==> config.mk <==
export PLATFORM = ihp-sg13g2
export DESIGN_NAME = tap_accumulator
export DESIGN_NICKNAME = d
export VERILOG_FILES = /design/src/rtl/equalizer_pkg.sv /design/src/rtl/tap_accumulator.sv
export SDC_FILE = /design/constraint.sdc
export NUM_CORES = 1
export LEC_CHECK = 0
export BUFFER_PORTS_ARGS = -buffer_cell sg13g2_buf_2
export CORE_ASPECT_RATIO = 0.75
export CORE_MARGIN = 20
export CORE_UTILIZATION = 45
export DETAILED_ROUTE_END_ITERATION = 6
export PLACE_DENSITY_LB_ADDON = 0.3
export SYNTH_ARGS = -nofsm -noshare
export SYNTH_HDL_FRONTEND = slang
export SYNTH_SLANG_ARGS = --single-unit
export TNS_END_PERCENT = 20
==> constraint.sdc <==
create_clock -name clk -period 2.36 [get_ports clk]
set_input_delay 0.236 -clock clk [delete_from_list [all_inputs] [get_ports clk]]
set_output_delay 0.236 -clock clk [all_outputs]
set_load 0.02 [all_outputs]
==> src/rtl/equalizer_pkg.sv <==
// Shared definitions for the equalizer datapath blocks.
//   - FSM state encoding for tap_accumulator (ACCUM=0, OUT=1)
//   - acc_width(): accumulator width for TAPS products of two N-bit operands
package equalizer_pkg;

  localparam logic [0:0] ST_ACCUM = 1'b0;
  localparam logic [0:0] ST_OUT   = 1'b1;

  // Each product needs 2*n bits. Summing taps of them needs clog2(taps)
  // extra bits so that taps*(2^n-1)^2 cannot overflow.
  function automatic int acc_width(input int n, input int taps);
    return 2 * n + $clog2(taps);
  endfunction

endpackage

==> src/rtl/tap_accumulator.sv <==
// tap_accumulator: sums TAPS unsigned products from an external multiplier
// into one output sample, with valid/ready handshakes on both sides.
//
// Ports
//   clk        : clock, all state updates on the rising edge
//   rst        : synchronous active-high reset
//   in_valid   : upstream product is valid
//   in_product : unsigned 2*N-bit product
//   in_ready   : block accepts a product this cycle (state ACCUM)
//   tap_idx    : index of the next tap expected, selects sample/coef upstream
//   out_valid  : out_sum holds a completed sample (state OUT)
//   out_sum    : sum of TAPS products, ACC_W bits
//   out_ready  : downstream accepts out_sum
module tap_accumulator
  import equalizer_pkg::*;
#(
  parameter  int N     = 4,
  parameter  int TAPS  = 8,
  localparam int ACC_W = acc_width(N, TAPS),
  localparam int IDX_W = $clog2(TAPS)
) (
  input  logic               clk,
  input  logic               rst,
  input  logic               in_valid,
  input  logic [2*N-1:0]     in_product,
  output logic               in_ready,
  output logic [IDX_W-1:0]   tap_idx,
  output logic               out_valid,
  output logic [ACC_W-1:0]   out_sum,
  input  logic               out_ready
);

  localparam logic [IDX_W-1:0] LAST_TAP = IDX_W'(TAPS - 1);

  logic [0:0]       state_q, state_d;
  logic [ACC_W-1:0] acc_q,   acc_d;
  logic [IDX_W-1:0] idx_q,   idx_d;
  logic [ACC_W-1:0] sum_q,   sum_d;

  logic             accept;
  logic [ACC_W-1:0] prod_ext;

  // Handshake outputs decode registered state only, so neither in_valid nor
  // out_ready has a combinational path to in_ready/out_valid.
  assign in_ready  = (state_q == ST_ACCUM);
  assign out_valid = (state_q == ST_OUT);
  assign tap_idx   = idx_q;
  assign out_sum   = sum_q;

  assign accept   = in_valid && in_ready;
  assign prod_ext = ACC_W'(in_product);

  always_comb begin
    state_d = state_q;
    acc_d   = acc_q;
    idx_d   = idx_q;
    sum_d   = sum_q;

    if (accept) begin
      if (idx_q == LAST_TAP) begin
        // Last product goes straight into out_sum so the accumulator can be
        // cleared in the same cycle, ready for the next frame.
        sum_d   = acc_q + prod_ext;
        acc_d   = '0;
        idx_d   = '0;
        state_d = ST_OUT;
      end else begin
        acc_d = acc_q + prod_ext;
        idx_d = idx_q + 1'b1;
      end
    end

    if (state_q == ST_OUT && out_ready) begin
      state_d = ST_ACCUM;
    end
  end

  always_ff @(posedge clk) begin
    if (rst) begin
      state_q <= ST_ACCUM;
      acc_q   <= '0;
      idx_q   <= '0;
      sum_q   <= '0;
    end else begin
      state_q <= state_d;
      acc_q   <= acc_d;
      idx_q   <= idx_d;
      sum_q   <= sum_d;
    end
  end

endmodule

==> metrics.md, run 1 <==
| Metric | Value |
|---|---|
| Clk_skew | `0.00605 ns` |
| Crit Path Class | `register to register` |
| Reg power frac | `0.679` |
| Post-CTS Hold Fix Bufs | `0` |
| N_diodes | `0` |
| Metal4 Track Usage GR | `0.000322` |
| Sequential area share after synthesis | `0.444` |
| #FFs+latches synth | `26` |
| Reg2Reg Setup Slack | `around 0.95 ns` |
| Number of global-route vias before repair | `between 1000 and 1500` |
| Leak pwr | `~160 nW` |
| Vias per cell | `5.55` |
| Distinct cells, synth | `30` |
| Maximum vdd drop | `~0.0025 V` |
| Layout cell share with drive strength beyond 1 | `0.155` |
| Fin nets | `264` |
| # fillers | `between 300 and 400` |
| Vias | `between 1000 and 1500` |
| Final Hold Viols | `0` |
| Worst Path Arrival | `between 1 and 1.5 ns` |
| Ports | `28` |
| Max Buffers Root-to-Sink | `2` |
| Core area | `~6000 um^2` |
| Tapcell Cnt | `0` |
| YS warnings | `1` |
| Slew headroom | `0.912` |
| Initial antenna violation count | `0` |
| Worst hold path depth | `2` |
| Crit. Startpoint | `acc_q[0]$_SDFFE_PP0P_` |
| Total track usage | `0.0530` |
| Comb power frac | `0.129` |
| Multi-input gate area | `approximately 1500 um^2` |
| Clock latency on the worst-skew pair | `~0.20 ns` |
| Post-cts sizing count | `0` |
| DRT Wirelength | `a little over 5 mm` |
| Crit path time final | `about 1.4 ns` |
| Sw Pwr | `around 0.18 mW` |
| Setup TNS | `0 ns` |
| Grt total ovfl | `0` |
| Root buffer cell | `buf_4` |
| Clk sinks | `26` |
| Width of the die | `roughly 130 um` |
| Area Overhead vs Synth | `18.7%` |
| CP Cell Sequence | `a22oi_1 -> o21ai_1 -> a22oi_1 -> o21ai_1 -> xnor2_1 -> mux2_1 -> a21oi_2` |
| Initial Util | `0.487` |
| CP delay by family, top | `compound AO/OA/AOI/OAI gates` |
| Die Y | `109 um` |
| Sw Ratio | `0.195` |
| Drt drc | `0` |
| Drt wl/cell | `between 20 and 25 um` |
| RSZ-0062 raised after global routing | `false` |
| Worst Hold Path EP | `out_sum[8]$_SDFFE_PP0P_` |
| Pwr/cell area | `approximately 270 nW/um^2` |
| Mapped cell area | `around 2900 um^2` |
| Slew @ Worst Pin | `about 0.22 ns` |
| Worst min path class | `input pin to register` |
| Worst setup SP type | `register` |
| Metal2 Track Usage GR | `0.120` |
| R2R depth | `7` |
| Reg-to-reg endpoint | `acc_q[6]$_SDFFE_PP0P_` |
| FP Rows | `17` |
| Slew Limit Fails | `0` |
| Maximum clock rate | `approximately 700 MHz` |
| RePlAce Congestion | `between 0.4 and 0.5` |
| Fin crit share | `0.596` |
| Die area | `approximately 14000 um^2` |
| Global-route wire length before repair | `between 8 and 9 mm` |
| Post-Syn Area per Cell | `between 15 and 20 um^2` |
| Critical Path End Type | `register` |
| Cell count after synthesis | `189` |
| Antenna-violating nets left | `0` |
| Sequential cell area | `approximately 1300 um^2` |
| Critical path fanouts, max | `5` |
| Clock Power Share | `0.191` |
| Pin count of the biggest net entering global routing | `9` |
| Pre-CTS setup slack | `0.899 ns` |
| Worst-path clk slew | `0.05 ns` |
| DR pass1 iterations | `4` |
| 1st-iter DRT viols | `between 60 and 70` |
| Max cap viols | `0` |
| H-tree lvl count | `2` |
| GR peak layer | `Metal2` |
| Critical path required time | `around 2.4 ns` |
| Slowest CP cell | `dfrbpq_1` |
| Hold Path Origin | `rst` |
| Setup ws final | `between 0.9 and 1 ns` |
| Status | `complete, no violations` |
| Slowest stage delay, CP | `0.23 ns` |
| CTS Buf Count | `5` |
| Max-fanout violation count | `0` |
| Post-CTS Setup Bufs | `0` |
| WHS | `0.195 ns` |
| Worst Path Buf+Inv | `0` |
| Post-detail-place hpwl | `around 4.0 mm` |
| Grt Metal3 use | `0.0945` |
| Endpoints failing setup | `0` |
| CTS tree | `built` |
| R2r startpoint | `acc_q[0]$_SDFFE_PP0P_` |
| IO buf count | `27` |
| Internal cell power | `roughly 0.75 mW` |
## how the worst max path moves through the flow
stage / cells past startpoint / endpoint
after floorplan: 7 / acc_q[6]$_SDFFE_PP0P_
after global placement: 8 / acc_q[6]$_SDFFE_PP0P_
after detailed placement: 8 / acc_q[6]$_SDFFE_PP0P_
after CTS: 7 / acc_q[6]$_SDFFE_PP0P_
after global routing: 7 / acc_q[6]$_SDFFE_PP0P_
final: 7 / acc_q[6]$_SDFFE_PP0P_
## Yosys cell counts
master    count  area, um^2
dfrbpq_1     26        1270
nor2_1       23         167
nand2_1      22         160
o21ai_1      16         145
a21oi_1      15         136
xnor2_1      14         203
nand3_1       9        81.6
a22oi_1       8        86.8
inv_1         5        27.2
nand2b_1      5        45.4
xor2_1        5        72.6
buf_1         4        29.0
nand3b_1      4        50.8
nor3_1        4        36.3
a21oi_2       3        43.5
nor2b_1       3        27.2
a21o_1        2        25.4
a221oi_1      2        29.0
buf_2         2        18.1
mux2_1        2        36.3
nand2_2       2        21.8
nand4_1       2        21.8
or2_1         2        18.1
or3_1         2        25.4
or4_1         2        29.0
and2_1        1        9.07
and3_1        1        12.7
nor3_2        1        16.3
or2_2         1        10.9
tiehi         1        7.26
## worst register-to-register path, stage by stage (launching register included)
cell and delay, ns:
dfrbpq_1 0.23, a22oi_1 0.13, o21ai_1 0.17, a22oi_1 0.18, o21ai_1 0.19, xnor2_1 0.13
mux2_1 0.19, a21oi_2 0.06
## cell type report
cell class	instances	share of cell area
Multi-Input combinational cell	151	0.444
Sequential cell	26	0.374
Timing Repair Buffer	37	0.0933
Tie cell	26	0.0555
Clock buffer	5	0.0213
Inverter	5	0.00800
Clock inverter	2	0.00320
## cells in the final DEF, fill, tap and decap left out, drive strengths merged
cell type / count
dfrbpq: 26
nand2b: 5
or2: 3
a221oi: 2
a21oi: 18
and2: 1
tiehi: 26
nor3: 5
a22oi: 8
buf: 42
nand4: 2
xor2: 5
or3: 2
nand3: 9
mux2: 2
and3: 1
nor2: 23
inv: 7
nand2: 24
nor2b: 3
xnor2: 14
o21ai: 16
a21o: 2
or4: 2
nand3b: 4
## flip-flops by register name, summed over array words and instances, names as in the netlist
register and cells:
tap_idx 3, out_sum 11, acc_q 11, out_valid 1
## kinds of logic after synthesis
| logic type | count (synthesis) | share of synthesized area |
|---|---|---|
| compound gates | 46 | 0.163 |
| xor+xnor | 19 | 0.0962 |
| buf+inv | 11 | 0.0260 |
| flops | 26 | 0.444 |
| mux | 2 | 0.0127 |
| other cells | 1 | 0.00253 |
| simple gates | 84 | 0.256 |
## layer usage
metal | wire length [um] | vias up | share of wire
Metal5 | 0 | - | 0
Metal4 | 136 | 0 | 0.026
Metal1 | - | 770 | -
Metal2 | 2490 | 610 | 0.48
Metal3 | 2560 | 18 | 0.49
## stage by stage
| stage | std cells | utilization | instance area (um^2) | power, mW |
|---|---|---|---|---|
| after floorplan | 214 | - | 3050 | 0.730 |
| after detailed placement | 245 | 0.563 | 3320 | 0.762 |
| after global placement | 245 | 0.563 | 3320 | 0.760 |
| after CTS | 252 | 0.577 | 3400 | 0.941 |
| final | 252 | 0.577 | 3400 | 0.934 |
| after global routing | 252 | 0.577 | 3400 | 0.976 |
## power groups by stage
stage | logic, mW | registers [mW] | clock network, mW
3_5_place_dp | 0.119 | 0.643 | 0
4_1_cts | 0.120 | 0.634 | 0.187
5_1_grt | 0.136 | 0.636 | 0.205
6_report | 0.121 | 0.635 | 0.179
3_3_place_gp | 0.117 | 0.642 | 0
2_1_floorplan | 0.0890 | 0.641 | 0
Note: power is estimated with default switching activity, not from simulation.
==> run 2, diff against run 1 <==
==> constraint.sdc (replaced) <==
create_clock -name clk -period 1.2 [get_ports clk]
set_input_delay 0.12 -clock clk [delete_from_list [all_inputs] [get_ports clk]]
set_output_delay 0.12 -clock clk [all_outputs]
set_load 0.02 [all_outputs]
==> metrics.md, run 2 (same netlist as run 1, synthesis figures left out) <==
| Metric | Value |
|---|---|
| Slew headroom | `0.917 (was 0.912)` |
| Reg power frac | `0.654 (was 0.679)` |
| Status | `finished with violations (was complete, no violations)` |
| Ports | `28 (unchanged)` |
| CTS Buf Count | `5 (unchanged)` |
| Total track usage | `0.0552 (was 0.0530)` |
| WHS | `0.120 ns (was 0.195 ns)` |
| Post-Place Cells | `272 (was 245)` |
| Max-fanout violation count | `0 (unchanged)` |
| Clk_skew | `0.00319 ns (was 0.00605 ns)` |
| Metal4 WL | `116 um (was 136 um)` |
| Vias per cell | `5.36 (was 5.55)` |
| Worst Path Arrival | `1.36 ns (was 1.49 ns)` |
| Slew Limit Fails | `0 (unchanged)` |
| RSZ-0062 raised after global routing | `true (was false)` |
| Clock latency on the worst-skew pair | `0.20 ns (about the same)` |
| Reg2Reg Setup Slack | `-0.08 ns (was 0.95 ns)` |
| Fin nets | `294 (was 264)` |
| Internal cell power | `1.52 mW (was 0.752 mW)` |
| DR pass1 iterations | `4 (unchanged)` |
| Maximum clock rate | `779 MHz (was 710 MHz)` |
| # fillers | `330 (was 359)` |
| Worst min path class | `input pin to register (unchanged)` |
| Tapcell Cnt | `0 (unchanged)` |
| Slew @ Worst Pin | `0.208 ns (was 0.221 ns)` |
| Maximum vdd drop | `0.00643 V (was 0.00254 V)` |
| Hold Path Origin | `out_ready (was rst)` |
| Most common cell after layout, fill and taps aside | `buf_1 (was buf_2)` |
| Drt drc | `0 (unchanged)` |
| 1st-iter DRT viols | `53 (was 66)` |
| Area Overhead vs Synth | `27.8% (was 18.7%)` |
| FP Rows | `17 (unchanged)` |
| CP Cell Sequence | `a22oi_1 -> o21ai_1 -> a22oi_1 -> o21ai_1 -> xnor2_1 -> mux2_1 -> a21oi_2 (unchanged)` |
| IO buf count | `27 (unchanged)` |
| Critical path required time | `1.27 ns (was 2.44 ns)` |
| Critical path fanouts, max | `3 (was 5)` |
| Post-CTS Hold Fix Bufs | `0 (unchanged)` |
| Max cap viols | `0 (unchanged)` |
| Worst hold path depth | `3 (was 2)` |
| Most frequent cells in the layout | `buf_1, buf_2, tiehi, dfrbpq_1, nor2_1 (was buf_2, dfrbpq_1, tiehi, nor2_1, nand2_1)` |
| Worst Hold Path EP | `out_valid$_SDFFE_PP0P_ (was out_sum[8]$_SDFFE_PP0P_)` |
| Max Buffers Root-to-Sink | `2 (unchanged)` |
| Number of global-route vias before repair | `1546 (was 1496)` |
| Leak pwr | `153 nW (was 163 nW)` |
| Reg-to-reg endpoint | `acc_q[6]$_SDFFE_PP0P_ (unchanged)` |
| Root buffer cell | `buf_4 (unchanged)` |
| Crit path time final | `1.28 ns (was 1.41 ns)` |
| CTS tree | `built (unchanged)` |
| Antenna-violating nets left | `0 (unchanged)` |
| Clock Power Share | `0.190 (was 0.191)` |
| R2R depth | `7 (unchanged)` |
| Multi-input gate area | `1530 um^2 (was 1510 um^2)` |
| Die Y | `109 um (unchanged)` |
| Initial Util | `0.487 (unchanged)` |
| Sw Pwr | `0.376 mW (was 0.182 mW)` |
| Crit Path Class | `register to register (unchanged)` |
| Overall Power | `1.89 mW (was 0.934 mW)` |
| Vias | `1518 (was 1398)` |
| Slowest CP cell | `dfrbpq_2 (was dfrbpq_1)` |
| Sw Ratio | `0.199 (was 0.195)` |
| Worst-path clk slew | `0.05 ns (about the same)` |
| Drt wl/cell | `20.1 um (was 20.6 um)` |
| Comb power frac | `0.156 (was 0.129)` |
| RePlAce Congestion | `0.488 (was 0.487)` |
| Initial antenna violation count | `0 (unchanged)` |
| Sequential cell area | `1280 um^2 (was 1270 um^2)` |
| Global-route wire length before repair | `8.99 mm (was 8.75 mm)` |
| Pin count of the biggest net entering global routing | `9 (unchanged)` |
| Layout cell share with drive strength beyond 1 | `0.173 (was 0.155)` |
| R2r startpoint | `acc_q[0]$_SDFFE_PP0P_ (unchanged)` |
| Clk sinks | `26 (unchanged)` |
| Grt total ovfl | `0 (unchanged)` |
| Setup ws final | `-0.0830 ns (was 0.952 ns)` |
| DRT Wirelength | `5.68 mm (was 5.19 mm)` |
| Post-detail-place hpwl | `4.60 mm (was 4.02 mm)` |
| Routed length on Metal2 | `2.87 mm (was 2.49 mm)` |
| Core area | `5890 um^2 (unchanged)` |
| Fin crit share | `1.07 (was 0.596)` |
| Slowest stage delay, CP | `0.19 ns (was 0.23 ns)` |
| Final non-filler cell total | `283 (was 252)` |
| H-tree lvl count | `2 (unchanged)` |
| Metal3 WL | `2.69 mm (was 2.56 mm)` |
| Width of the die | `132 um (unchanged)` |
| Failing checks | `negative setup slack` |
| N_diodes | `0 (unchanged)` |
| Final Hold Viols | `0 (unchanged)` |
| Worst setup SP type | `register (unchanged)` |
| Endpoints failing setup | `13 (was 0)` |
| Die area | `14400 um^2 (unchanged)` |
| Critical Path End Type | `register (unchanged)` |
| Pwr/cell area | `516 nW/um^2 (was 275 nW/um^2)` |
==> run 2: worst max-delay path: cells and delay by family (launching register included) <==
family | cells | cell delay [ns]
xor gates and xnor gates | 1 | 0.13
DFF | 1 | 0.19
muxes | 1 | 0.19
AOI/OAI and AO/OA | 5 | 0.65
==> run 2: per-stage QoR <==
step	area (um^2)	TNS, ns	worst slack (ns)	utilization
finish	3670	-0.515	-0.0830	0.622
global route	3670	-1.91	-0.159	0.622
CTS	3630	-0.458	-0.0731	0.616
detailed placement	3530	-0.687	-0.105	0.599
global placement	3530	-0.159	-0.0392	0.599
floorplan	3050	-0.00684	-0.00684	-
==> run 2: area by class of cell <==
cell class                 count  area share
timing repair buffer          67       0.150
multi-input combinational    151       0.418
clock inverter                 2     0.00297
inverter                       5     0.00743
sequential                    26       0.349
clock buffer                   6      0.0218
tie                           26      0.0515
==> run 2: timing repair <==
| action | in CTS | in global routing |
|---|---|---|
| setup buffers | 1 | 2 |
| pin swaps | 9 | 14 |
| endpoints found under the setup margin | 12 | 15 |
| resized for setup | 0 | 4 |
==> run 2: power by group through the flow <==
stage / registers, mW / clock network [mW] / logic (mW)
floorplan: 1.26 / 0 / 0.175
global placement: 1.25 / 0 / 0.276
detailed placement: 1.25 / 0 / 0.283
CTS: 1.24 / 0.370 / 0.285
global route: 1.24 / 0.404 / 0.329
finish: 1.24 / 0.360 / 0.295
==> run 2: routing by layer <==
metal   vias up  share of wire  track usage
Metal3       24           0.47       0.0940
Metal2      663           0.51        0.131
Metal5        -              0            0
Metal4        0          0.020            0
Metal1      831              -            -
==> run 2: worst max-delay path by stage <==
stage                     slack (ns)  cells after the start             startpoint                    end
after floorplan               -0.007                      7  acc_q[0]$_SDFFE_PP0P_  acc_q[6]$_SDFFE_PP0P_
after global placement         -0.04                      8          in_product[1]  acc_q[6]$_SDFFE_PP0P_
after detailed placement       -0.11                      8          in_product[1]  acc_q[6]$_SDFFE_PP0P_
after CTS                      -0.07                      8  acc_q[1]$_SDFFE_PP0P_  acc_q[8]$_SDFFE_PP0P_
after global routing           -0.16                      7  acc_q[0]$_SDFFE_PP0P_  acc_q[6]$_SDFFE_PP0P_
final                          -0.08                      7  acc_q[0]$_SDFFE_PP0P_  acc_q[6]$_SDFFE_PP0P_
